==> config.mk <==
export PLATFORM = asap7
export DESIGN_NAME = motoro3_line_pwm_ramp_flat
export DESIGN_NICKNAME = d
export VERILOG_FILES = /design/src/rtl/motoro3_line_pwm_ramp_if.sv /design/src/rtl/motoro3_line_pwm_ramp.sv /design/src/flat_wrapper.sv
export SDC_FILE = /design/constraint.sdc
export NUM_CORES = 1
export LEC_CHECK = 0
export ABC_CLOCK_PERIOD_IN_PS = 1100
export BUFFER_PORTS_ARGS = -buffer_cell BUFx4_ASAP7_75t_R
export CAP_MARGIN = 40
export CORE_UTILIZATION = 56
export CORNER = WC
export CTS_BUF_LIST = BUFx4_ASAP7_75t_R BUFx8_ASAP7_75t_R BUFx16f_ASAP7_75t_R
export CTS_CLUSTER_DIAMETER = 8
export DETAILED_ROUTE_END_ITERATION = 10
export PLACE_DENSITY = 0.79
export SETUP_SLACK_MARGIN = 40.0
export SYNTH_ARGS = -nofsm -noshare
export SYNTH_HDL_FRONTEND = slang
export SYNTH_SLANG_ARGS = --single-unit
==> constraint.sdc <==
# times in ps, capacitances in fF
create_clock -name clk -period 1100 [get_ports clk]
set_input_delay 110 -clock clk [delete_from_list [all_inputs] [get_ports clk]]
set_output_delay 110 -clock clk [all_outputs]
set_load 3 [all_outputs]
==> src/rtl/motoro3_line_pwm_ramp_if.sv <==
// Bundle between the PWM ramp stage and its driver: run controls and slope in,
// segment index, ticks and the PWM pin out.
interface motoro3_line_pwm_ramp_if;
  logic        en;
  logic [7:0]  pwmLen;
  logic [7:0]  pwmMin;
  logic [15:0] lcConst;
  logic [3:0]  lcStep;
  logic        stepTick;
  logic        periodTick;
  logic        pwmOut;
  logic        busy;

  modport master (
    output en, pwmLen, pwmMin, lcConst,
    input  lcStep, stepTick, periodTick, pwmOut, busy
  );

  modport slave (
    input  en, pwmLen, pwmMin, lcConst,
    output lcStep, stepTick, periodTick, pwmOut, busy
  );
endinterface

==> src/rtl/motoro3_line_pwm_ramp.sv <==
// One-phase PWM generator whose duty ramps linearly across a line segment of
// SEG_PERIODS periods; owns the segment index fed back to the line-calc stage.
module motoro3_line_pwm_ramp #(
  parameter int SEG_PERIODS = 4
) (
  input  logic                     clk,
  input  logic                     rst,
  motoro3_line_pwm_ramp_if.slave   bus
);

  typedef enum logic {IDLE, RUN} state_t;

  localparam logic [7:0] SEG_LAST = 8'(SEG_PERIODS - 1);

  state_t      state, state_nxt;
  logic [7:0]  cnt, cnt_nxt;
  logic [7:0]  period_cnt, period_cnt_nxt;
  logic [7:0]  len_reg, len_nxt;
  logic [7:0]  duty_reg, duty_nxt;
  logic [15:0] acc, acc_nxt;
  logic [3:0]  lc_step, lc_step_nxt;
  logic        step_tick, step_tick_nxt;
  logic        period_tick, period_tick_nxt;
  logic        pwm_out, pwm_nxt;
  logic        busy, busy_nxt;

  logic [16:0] acc_sum;
  logic [15:0] acc_sat;
  logic [8:0]  ramp_sum;
  logic [7:0]  ramp_duty, base_duty;
  logic        period_end, seg_end;

  // Slope accumulator saturates instead of wrapping so a steep slope pins the
  // duty at the period length rather than collapsing back to pwmMin.
  assign acc_sum    = {1'b0, acc} + {1'b0, bus.lcConst};
  assign acc_sat    = acc_sum[16] ? 16'hFFFF : acc_sum[15:0];
  assign ramp_sum   = {1'b0, bus.pwmMin} + {1'b0, acc_sat[15:8]};
  assign ramp_duty  = (ramp_sum > {1'b0, bus.pwmLen}) ? bus.pwmLen : ramp_sum[7:0];
  assign base_duty  = (bus.pwmMin > bus.pwmLen) ? bus.pwmLen : bus.pwmMin;
  assign period_end = (len_reg != 8'd0) && (cnt == len_reg - 8'd1);
  assign seg_end    = (period_cnt == SEG_LAST);

  always_comb begin
    state_nxt       = state;
    cnt_nxt         = cnt;
    period_cnt_nxt  = period_cnt;
    len_nxt         = len_reg;
    duty_nxt        = duty_reg;
    acc_nxt         = acc;
    lc_step_nxt     = lc_step;
    step_tick_nxt   = 1'b0;
    period_tick_nxt = 1'b0;
    pwm_nxt         = 1'b0;
    busy_nxt        = 1'b0;
    case (state)
      IDLE: begin
        if (bus.en) begin
          state_nxt      = RUN;
          cnt_nxt        = 8'd0;
          period_cnt_nxt = 8'd0;
          acc_nxt        = 16'd0;
          len_nxt        = bus.pwmLen;
          duty_nxt       = base_duty;
          busy_nxt       = 1'b1;
        end
      end
      RUN: begin
        if (!bus.en) begin
          // lc_step deliberately kept so a restart resumes the same segment
          state_nxt      = IDLE;
          cnt_nxt        = 8'd0;
          period_cnt_nxt = 8'd0;
          acc_nxt        = 16'd0;
        end else if (len_reg == 8'd0) begin
          busy_nxt = 1'b1;
          cnt_nxt  = 8'd0;
          len_nxt  = bus.pwmLen;
        end else begin
          busy_nxt = 1'b1;
          pwm_nxt  = (cnt < duty_reg);
          if (period_end) begin
            cnt_nxt         = 8'd0;
            period_tick_nxt = 1'b1;
            len_nxt         = bus.pwmLen;
            if (seg_end) begin
              period_cnt_nxt = 8'd0;
              acc_nxt        = 16'd0;
              duty_nxt       = base_duty;
              lc_step_nxt    = lc_step + 4'd1;
              step_tick_nxt  = 1'b1;
            end else begin
              period_cnt_nxt = period_cnt + 8'd1;
              acc_nxt        = acc_sat;
              duty_nxt       = ramp_duty;
            end
          end else begin
            cnt_nxt = cnt + 8'd1;
          end
        end
      end
      default: state_nxt = IDLE;
    endcase
  end

  always_ff @(posedge clk or posedge rst) begin
    if (rst) begin
      state       <= IDLE;
      cnt         <= 8'd0;
      period_cnt  <= 8'd0;
      len_reg     <= 8'd0;
      duty_reg    <= 8'd0;
      acc         <= 16'd0;
      lc_step     <= 4'd0;
      step_tick   <= 1'b0;
      period_tick <= 1'b0;
      pwm_out     <= 1'b0;
      busy        <= 1'b0;
    end else begin
      state       <= state_nxt;
      cnt         <= cnt_nxt;
      period_cnt  <= period_cnt_nxt;
      len_reg     <= len_nxt;
      duty_reg    <= duty_nxt;
      acc         <= acc_nxt;
      lc_step     <= lc_step_nxt;
      step_tick   <= step_tick_nxt;
      period_tick <= period_tick_nxt;
      pwm_out     <= pwm_nxt;
      busy        <= busy_nxt;
    end
  end

  assign bus.lcStep     = lc_step;
  assign bus.stepTick   = step_tick;
  assign bus.periodTick = period_tick;
  assign bus.pwmOut     = pwm_out;
  assign bus.busy       = busy;

endmodule

==> src/flat_wrapper.sv <==
// flat-port wrapper written by rule: the top's interface ports become plain ports
module motoro3_line_pwm_ramp_flat 
#(
  parameter int SEG_PERIODS = 4
)
  (clk, rst, bus_en, bus_pwmLen, bus_pwmMin, bus_lcConst, bus_lcStep, bus_stepTick, bus_periodTick, bus_pwmOut, bus_busy);
  motoro3_line_pwm_ramp_if bus_i ();
  input  logic clk;
  input  logic rst;
  input wire logic [$bits(bus_i.en)-1:0] bus_en;
  input wire logic [$bits(bus_i.pwmLen)-1:0] bus_pwmLen;
  input wire logic [$bits(bus_i.pwmMin)-1:0] bus_pwmMin;
  input wire logic [$bits(bus_i.lcConst)-1:0] bus_lcConst;
  output wire logic [$bits(bus_i.lcStep)-1:0] bus_lcStep;
  output wire logic [$bits(bus_i.stepTick)-1:0] bus_stepTick;
  output wire logic [$bits(bus_i.periodTick)-1:0] bus_periodTick;
  output wire logic [$bits(bus_i.pwmOut)-1:0] bus_pwmOut;
  output wire logic [$bits(bus_i.busy)-1:0] bus_busy;
  assign bus_i.en = bus_en;
  assign bus_i.pwmLen = bus_pwmLen;
  assign bus_i.pwmMin = bus_pwmMin;
  assign bus_i.lcConst = bus_lcConst;
  assign bus_lcStep = bus_i.lcStep;
  assign bus_stepTick = bus_i.stepTick;
  assign bus_periodTick = bus_i.periodTick;
  assign bus_pwmOut = bus_i.pwmOut;
  assign bus_busy = bus_i.busy;
  motoro3_line_pwm_ramp #(.SEG_PERIODS(SEG_PERIODS)) u_core (.clk(clk), .rst(rst), .bus(bus_i));
endmodule
==> reports/results.ini, run 1 <==
[synthesis]
synth-seq-cells = 56
synth_area_um2 = 84.7
synth_common_cells = INVx1 (69), AO21x1 (56), DFFASRHQNx1 (56), NAND2x1 (47), AND2x2 (43)
synthTopCellsByArea = DFFASRHQNx1 (25%), XNOR2x2 (7.0%), AO21x1 (5.8%)
synth-main-ff-cell = DFFASRHQNx1
synth_top_area_cell = DFFASRHQNx1
syn_avg_cell_area_um2 = 0.128
synthArstFlopShare_pct = 100
yosys.cell_types.count = 46
syn_inst = 664
yosysWarnings = 1
synth.most_common_cell = INVx1
ys_seq_area_share_pct = 25.1
synth.top_cell.area_share_pct = 25.1

[grt]
grt-ovfl-total = 0
grt_use_m4_pct = 2.07
grt_use_total_pct = 10.4
gr-usage-m3_pct = 23.1
grt_pass1_vias = 6027
grt_most_used_layer = M3
grt_max_degree = 32
grt_pass1_wl_mm = 2.84
grt_use_m2_pct = 22.3

[clock_tree]
clock-sinks = 56
cts_buffer_depth = 2
cts_buffers = 5
htree_levels = 2
insertion_delay_ps = 91
cts_tree = built
cts-root-buf = BUFx4
clk_pin_slew_ps = 50

[timing]
setup_slack_ps = 57.9
min_period_ps = 1042
skew_ps = 7.45
finalCritPeriodShare_pct = 94.7
rsz0062_at_grt = false
maxSlewViolCount = 0
finalSetupViolCount = 0
hold_viol_final = 0
setup-tns-final_ps = 0
tightestPinTransition_ps = 255
relSlewSlack_pct = 20.4
fmax_mhz = 960

[power_and_ir_drop]
vdd_drop_max_v = 0.000570
power_density_nw_per_um2 = 1180
p_leak_nw = 967

[layout]
multiInputGateArea_um2 = 57.1
register_area_um2 = 21.2
syn_to_final_growth_pct = 10.2
nets = 785
diodes = 0
top_register = u_core.acc
stdcell_area_um2 = 93.3
largest_reg_flops = 16
n_fill_cell = 782
drive_gt1_share_pct = 36.0

[routing]
drt_iter0_drc = 207
drt-pass1-iter-count = 4
routed_wl_mm = 1.79
drc_errors = 0
wl_per_cell_um = 2.13
m4_wirelength_um = 159
wl_m2_um = 606
vias_per_cell = 7.88
ant_nets = 0
vias = 6610
wl_m3_um = 962

[die]
die_w_um = 14.3
die-area_um2 = 204
io_pins = 43
die_h_um = 14.3
rows = 45
coreArea_um2 = 149
initial_core_util_pct = 56.8

[setup_path]
crit_end = u_core.duty_reg[3]
r2r_end = u_core.duty_reg[3]
crit_required_ps = 1187
startpoint = u_core.acc[5]
cp_max_fo = 4
slowest_delay_ps = 115
cp_common_cell = XNOR2x2
r2r_start = u_core.acc[5]
critPathBufInv = 1
cp-start-kind = flop
end_kind = flop
critical_path_arrival_ps = 1129
worstRegToRegCells = 18
worstSetupPathDepth = 18
cp_cell_sequence = XNOR2x2 -> AND2x2 -> AO32x1 -> AO21x1 -> AO32x1 -> XNOR2x2 -> NAND2x2 -> FAx1 -> INVx1 -> AO21x1 -> OA33x2 -> NAND2x1 -> XNOR2x2 -> XNOR2x2 -> OR5x1 -> OA211x2 -> OR5x1 -> OA211x2
cp_top_family = compound AO/OA/AOI/OAI gates
criticalPathCategory = reg -> reg
reg2reg_slack_ps = 58
crit_slowest_cell = DFFASRHQNx1

[run_status]
status = complete, no violations

[place]
hpwlAfterDp_mm = 1.40
placed_cell_area_um2 = 90.9
io_buffer_count = 42
pre_cts_ws_ps = 27.7
routabilityCongestion = 0.605

[min_path]
hold_class = in -> reg

[flow_run]
cap_violations = 0

==> final cells by class <==
cell class                 instances  area share, %
tie                               56           2.63
timing repair buffer              62           6.27
multi-input combinational        498           61.2
inverter                          69           3.25
clock inverter                     3          0.500
tap                               90           2.81
sequential                        56           22.8
clock buffer                       5          0.547
==> where the power goes <==
| group | total, mW | switching, mW | internal, mW |
|---|---|---|---|
| clock network | 0.0241 | 0.0164 | 0.00767 |
| logic | 0.0498 | 0.0240 | 0.0250 |
| registers | 0.0359 | 0.00274 | 0.0330 |
| total | 0.110 | 0.0431 | 0.0657 |
==> logic make-up after synthesis <==
group           after synthesis  synth area share, %
compound gates              209                 29.9
xor+xnor                     49                 9.33
fa+ha+maj                    19                 3.12
buf+inv                     110                 7.80
flops                        56                 25.1
other cells                   1               0.0517
simple gates                220                 24.7
==> per-stage QoR <==
stage	power (mW)	instances	util, %	hold slack, ps
after global routing	0.114	839	62.6	24.7
after floorplan	0.0804	719	-	85.0
after CTS	0.109	824	61.7	28.7
after detailed placement	0.0850	815	61.0	91.8
final	0.110	839	62.6	30.5
after global placement	0.0841	815	61.0	88.7
==> timing repair <==
action / in CTS / in global routing
gates resized for setup: 0 / 2
setup endpoints to repair: 7 / 8
gates cloned: 0 / 1
setup buffers: 1 / 13
pin swaps: 0 / 11
hold buffers: 0 / 0
==> layout by cell type (no fill, tap or decap), types with 3 or more instances in the layout <==
cell / count
BUFx4: 47
OR5x1: 8
XOR2x2: 9
AO22x1: 13
MAJx2: 17
OAI22x1: 10
OAI21x1: 13
AOI211x1: 6
AND3x1: 18
OR3x1: 24
NOR3x1: 3
XNOR2x1: 3
OR4x1: 6
BUFx2: 17
AO21x1: 55
AND4x1: 12
DFFASRHQNx1: 56
INVx1: 68
AO31x2: 6
OA211x2: 22
AO32x1: 21
AOI21x1: 13
AND2x2: 43
OA21x2: 25
TIEHIx1: 56
AO211x2: 4
NOR2x1: 28
NAND2x1: 45
OR2x2: 19
AO221x1: 10
NAND3x1: 3
XNOR2x2: 37
==> worst register-to-register path, stage delays in order (launching register included) <==
cell	delay [ps]
DFFASRHQNx1	115
XNOR2x2	72
AND2x2	36
AO32x1	51
AO21x1	52
AO32x1	57
XNOR2x2	56
NAND2x2	20
FAx1	41
INVx1	36
AO21x1	40
OA33x2	67
NAND2x1	23
XNOR2x2	62
XNOR2x2	41
OR5x1	73
OA211x2	71
OR5x1	72
OA211x2	56
==> metal layers <==
layer | up-vias | part of all wire (%)
M4 | 43 | 8.9
M7 | - | 0
M5 | 2 | 3.1
M1 | 2475 | -
M3 | 420 | 54
M6 | 0 | 0.056
M2 | 3670 | 34
==> worst min path at each step <==
| stage | from | end | slack [ps] | cells past startpoint |
|---|---|---|---|---|
| 6_report | bus_en | u_core.state | 30 | 1 |
| 2_1_floorplan | u_core.acc[0] | u_core.acc[0] | 85 | 1 |
| 5_1_grt | bus_en | u_core.state | 25 | 1 |
| 4_1_cts | bus_en | u_core.state | 29 | 1 |
| 3_3_place_gp | u_core.acc[0] | u_core.acc[0] | 89 | 1 |
| 3_5_place_dp | u_core.acc[0] | u_core.acc[0] | 92 | 1 |
Power figures use the tool's default switching activity.
==> run 2, diff against run 1 <==
CORE_MARGIN = 2   (was not set)
==> run 2 against run 1 <==
Core utilization rose by 1.3 points. Sequential share of layout area is 0.13 points higher. Hold slack improved by 0.26 ps. Routed wire length up 1.1%. Final cell count fell by 0.83%. Clock skew rose by 0.60 ps. Combinational power barely moved. Power grew 0.53%. Largest power group unchanged. Highest routed layer is now M5.
==> reports/results.ini, run 2 (synthesis gave the netlist of run 1 again) <==
[routing]
vias = 6507
routed_wl_mm = 1.81
drc_errors = 0
drt-pass1-iter-count = 4
ant_nets = 0
drt_iter0_drc = 154
vias_per_cell = 7.82
wl_per_cell_um = 2.17

[grt]
grt_pass1_wl_mm = 2.92
grt_use_total_pct = 8.18
grt-ovfl-total = 0
grt_max_degree = 37
grt_pass1_vias = 6045

[clock_tree]
insertion_delay_ps = 92
htree_levels = 2
holdBufCountCts = 0
cts_buffer_depth = 2
clock-sinks = 56
cts_buffers = 5
clk_pin_slew_ps = 52
cts_tree = built
cts-root-buf = BUFx4

[layout]
top_register = u_core.acc
nets = 780
final_cell_mix = INVx1 (68), DFFASRHQNx1 (56), TIEHIx1 (56), AO21x1 (55), BUFx4 (47)
drive_gt1_share_pct = 35.8
largest_reg_flops = 16
syn_to_final_growth_pct = 9.52
mostFrequentLayoutCell = INVx1
diodes = 0

[die]
io_pins = 43
die_h_um = 16.3
initial_core_util_pct = 58.4
die_w_um = 16.3
die-area_um2 = 266
rows = 44
coreArea_um2 = 145

[min_path]
min_path_cells = 1
whs_endpoint = u_core.state
hold_start = bus_en
hold_class = in -> reg

[place]
io_buffer_count = 42
pre_cts_ws_ps = 31.9
hpwlAfterDp_mm = 1.44
routabilityCongestion = 0.555

[setup_path]
critical_path_arrival_ps = 1126
r2r_end = u_core.duty_reg[0]
cp-start-kind = flop
end_kind = flop
r2r_start = u_core.acc[13]
crit_required_ps = 1186
worstRegToRegCells = 18
startpoint = u_core.acc[13]
cp_max_fo = 7
reg2reg_slack_ps = 60
criticalPathCategory = reg -> reg

[timing]
finalSetupViolCount = 0
hold_viol_final = 0
tightestPinTransition_ps = 255
maxSlewViolCount = 0
setup_slack_ps = 59.6
rsz0062_at_grt = true
skew_ps = 8.05
fmax_mhz = 961
finalCritPeriodShare_pct = 94.6
setup-tns-final_ps = 0
min_period_ps = 1040
relSlewSlack_pct = 20.3

[power_and_ir_drop]
power.switching_mw = 0.0435
p_comb_share_pct = 45.2
switching_share_pct = 39.4
p_total_mw = 0.110
p_leak_nw = 961
clockPowerShare_pct = 22.3
power_density_nw_per_um2 = 1190
vdd_drop_max_v = 0.000571
seqPwrFrac_pct = 32.5
power.internal_mw = 0.0659

[run_status]
status = complete, no violations

[flow_run]
cap_violations = 0

run 2: layer usage:
layer / up-vias / wire length [um] / track usage, %
M1: 2464 / - / -
M2: 3587 / 616 / 17.4
M3: 421 / 971 / 18.5
M4: 35 / 168 / 1.68
M5: 0 / 49 / 1.56
M6: 0 / 0 / 0
M7: - / 0 / 0
run 2: how the worst max path moves through the flow:
stage / end / slack, ps / cells after the start
floorplan: u_core.duty_reg[1] / 42 / 23
global placement: u_core.duty_reg[0] / 44 / 21
detailed placement: u_core.duty_reg[1] / 32 / 21
CTS: u_core.duty_reg[0] / 42 / 21
global route: u_core.duty_reg[0] / 31 / 21
finish: u_core.duty_reg[0] / 60 / 18
run 2: critical path, stage by stage, from the launching register on:
cell and delay [ps]:
DFFASRHQNx1 139, XNOR2x1 59, NAND2x1 34, AND5x2 72, OR3x2 41, AO31x2 43
AO21x1 40, INVx1 25, FAx1 43, INVx1 35, AO21x1 39, OA33x2 66
NAND2x1 22, XNOR2x2 62, XNOR2x2 42, OR5x1 75, OA211x2 69, OR5x1 70
OA211x2 55
run 2: cell type report:
class / count / area (um^2)
clock buffer: 5 / 0.510
clock inverter: 3 / 0.277
fill: 803 / 52.3
inverter: 69 / 3.03
multi-input combinational: 498 / 57.1
sequential: 56 / 21.2
tap: 88 / 2.57
tie: 56 / 2.45
timing repair buffer: 57 / 5.54
run 2: timing repair:
action / CTS / global route
pin swaps: 0 / 7
setup buffers: 1 / 8
setup endpoints to repair: 7 / 8
resized for setup: 0 / 3
cloned: 0 / 1
run 2: power by group through the flow:
stage	sequential [mW]	clock [mW]	combinational, mW
after floorplan	0.0363	0	0.0441
after global placement	0.0368	0	0.0473
after detailed placement	0.0369	0	0.0481
after CTS	0.0359	0.0251	0.0482
after global routing	0.0361	0.0268	0.0520
final	0.0359	0.0246	0.0499
run 2: through the flow:
step / utilization, % / hold slack, ps / cell area (um^2) / cells
floorplan: - / 85.0 / 87.2 / 719
global placement: 62.7 / 88.8 / 90.8 / 813
detailed placement: 62.7 / 90.1 / 90.8 / 813
CTS: 63.3 / 28.0 / 91.7 / 822
global route: 64.0 / 23.2 / 92.7 / 832
finish: 64.0 / 30.7 / 92.7 / 832
==> run 3, diff against run 2 <==
ABC_CLOCK_PERIOD_IN_PS = 890   (was 1100)
BUFFER_PORTS_ARGS = not set   (was -buffer_cell BUFx4_ASAP7_75t_R)
CORE_UTILIZATION = 58   (was 56)
DONT_BUFFER_PORTS = 1   (was not set)
clock period = 890 ps   (was 1100 ps; I/O delays follow)
==> run 3 against run 2 <==
The flow now finishes with violations (setup timing). Flip-flop and latch count stayed put. Sequential power is 23% higher. Clock-buffer cell count is 2 higher. Routed wire length is 4.9% higher. Final cell count is 8.9% higher. Cell area is 4.9% higher. Hold slack worse by 22 ps. Via count is 5.1% higher. Power is 25% higher. Setup slack worse by 170 ps. Register-to-register slack worse by 170 ps. Die area is 2.6% lower. Critical endpoint is now u_core.duty_reg[6].
==> reports/results.ini, run 3 (synthesis gave the netlist of run 1 again) <==
[clock_tree]
insertion_delay_ps = 90
cts_tree = built
cts_buffer_depth = 2
htree_levels = 2
cts-root-buf = BUFx4
cts_buffers = 5
clk_pin_slew_ps = 48
clock-sinks = 56

[min_path]
whs_endpoint = u_core.acc[0]
hold_start = bus_lcConst[0]
hold_class = in -> reg
min_path_cells = 2

[timing]
setup_slack_ps = -114
tightestPinTransition_ps = 265
min_period_ps = 1004
finalSetupViolCount = 8
fmax_mhz = 996
finalCritPeriodShare_pct = 113
skew_ps = 7.15
maxSlewViolCount = 0
hold_viol_final = 0
rsz0062_at_grt = true
relSlewSlack_pct = 17.1

[setup_path]
reg2reg_slack_ps = -114
crit_slowest_cell = DFFASRHQNx1
cp-start-kind = flop
slowest_delay_ps = 109
critical_path_arrival_ps = 1089
cp_common_cell = NAND2x1
r2r_start = u_core.acc[0]
cp_max_fo = 5
crit_required_ps = 976
criticalPathCategory = reg -> reg
worstRegToRegCells = 21
r2r_end = u_core.duty_reg[6]
cp_cell_sequence = INVx2 -> NAND2x1 -> FAx1 -> INVx1 -> MAJx2 -> AOI21x1 -> AO21x1 -> XNOR2x2 -> AO21x1 -> INVx2 -> FAx1 -> INVx1 -> NAND2x1 -> NAND2x1 -> OR4x1 -> AND3x1 -> OR4x1 -> OR5x1 -> OA211x2 -> OR5x1 -> OA211x2
end_kind = flop

[routing]
wl_per_cell_um = 2.09
routed_wl_mm = 1.89
ant_nets = 0
drc_errors = 0
vias_per_cell = 7.55
drt_iter0_drc = 144
vias = 6841
drt-pass1-iter-count = 4

[run_status]
violations = setup timing
status = complete, but fails checks

[die]
die_w_um = 16.1
initial_core_util_pct = 59.4
die_h_um = 16.1
coreArea_um2 = 142
die-area_um2 = 259
rows = 44
io_pins = 43

[power_and_ir_drop]
power.switching_mw = 0.0502
power.internal_mw = 0.0863
p_total_mw = 0.138
vdd_drop_max_v = 0.000740
clockPowerShare_pct = 23.3
switching_share_pct = 36.5
seqPwrFrac_pct = 32.2
power_density_nw_per_um2 = 1410
p_leak_nw = 1040
p_comb_share_pct = 44.5

[place]
hpwlAfterDp_mm = 1.52
routabilityCongestion = 0.583
pre_cts_ws_ps = -133
io_buffer_count = 0
placedCellCount = 878

[grt]
grt_use_total_pct = 8.70
grt_pass1_wl_mm = 3.02
grt-ovfl-total = 0
grt_max_degree = 57
grt_pass1_vias = 6447

[layout]
diodes = 0
drive_gt1_share_pct = 41.7
postLayoutCoreUtil_pct = 68.3
final_cells = 906
top_register = u_core.acc
syn_to_final_growth_pct = 14.9
mostFrequentLayoutCell = BUFx2
largest_reg_flops = 16
final_cell_mix = BUFx2 (116), INVx1 (66), DFFASRHQNx1 (56), TIEHIx1 (56), AO21x1 (55)
nets = 854

[flow_run]
cap_violations = 0

[run 3: power by group through the flow]
| stage | clock network (mW) | logic (mW) | registers (mW) |
|---|---|---|---|
| 2_1_floorplan | 0 | 0.0543 | 0.0448 |
| 3_5_place_dp | 0 | 0.0584 | 0.0456 |
| 6_report | 0.0320 | 0.0612 | 0.0443 |
| 5_1_grt | 0.0343 | 0.0638 | 0.0446 |
| 3_3_place_gp | 0 | 0.0574 | 0.0454 |
| 4_1_cts | 0.0324 | 0.0592 | 0.0443 |
[run 3: per-stage QoR]
stage | TNS (ps) | instance area [um^2] | hold slack (ps)
2_1_floorplan | -1268 | 87.2 | 70.1
3_3_place_gp | -872 | 94.7 | 71.1
3_5_place_dp | -1012 | 94.7 | 71.2
4_1_cts | -810 | 96.3 | 1.22
5_1_grt | -1096 | 97.2 | 1.55
6_report | -857 | 97.2 | 8.30
[run 3: worst max-delay path by stage]
stage	slack, ps	startpoint	endpoint
2_1_floorplan	-169	u_core.acc[0]	u_core.duty_reg[2]
3_3_place_gp	-114	u_core.acc[0]	u_core.duty_reg[0]
3_5_place_dp	-133	u_core.acc[0]	u_core.duty_reg[6]
4_1_cts	-107	u_core.acc[0]	u_core.duty_reg[6]
5_1_grt	-142	u_core.acc[0]	u_core.duty_reg[5]
6_report	-114	u_core.acc[0]	u_core.duty_reg[6]
[run 3: cell type report]
type	count	area, um^2
fillers	785	45.2
repair buffers	131	9.94
multi-input cells	498	57.1
inverters	69	3.08
clock buffers	7	0.787
well taps	88	2.57
tie cells	56	2.45
flip-flops and latches	56	21.2
clock inverters	1	0.0875
[run 3: worst max-delay path: cells and delay by family, from the launching register on]
kind / cells / cell delay, ps
AO/OA/AOI/OAI: 5 / 222
adder cells (fa/ha/maj): 3 / 135
flip-flops: 1 / 109
AND/OR/NAND/NOR: 8 / 384
buffers and inverters: 4 / 105
XOR/XNOR: 1 / 40
[run 3: timing repair]
item,in CTS,in global routing
pin swaps,6,13
gates cloned,1,0
hold buffers,2,7
setup buffers,7,3
hold endpoints to repair,1,7
gates resized for setup,0,4
endpoints found under the setup margin,8,8
[run 3: metal layers]
layer	GRT usage, %	up-vias	wire length [um]
M1	-	2612	-
M2	17.0	3781	593
M3	19.8	405	1030
M4	2.25	43	206
M5	2.67	0	69
M6	0	0	0
M7	0	-	0
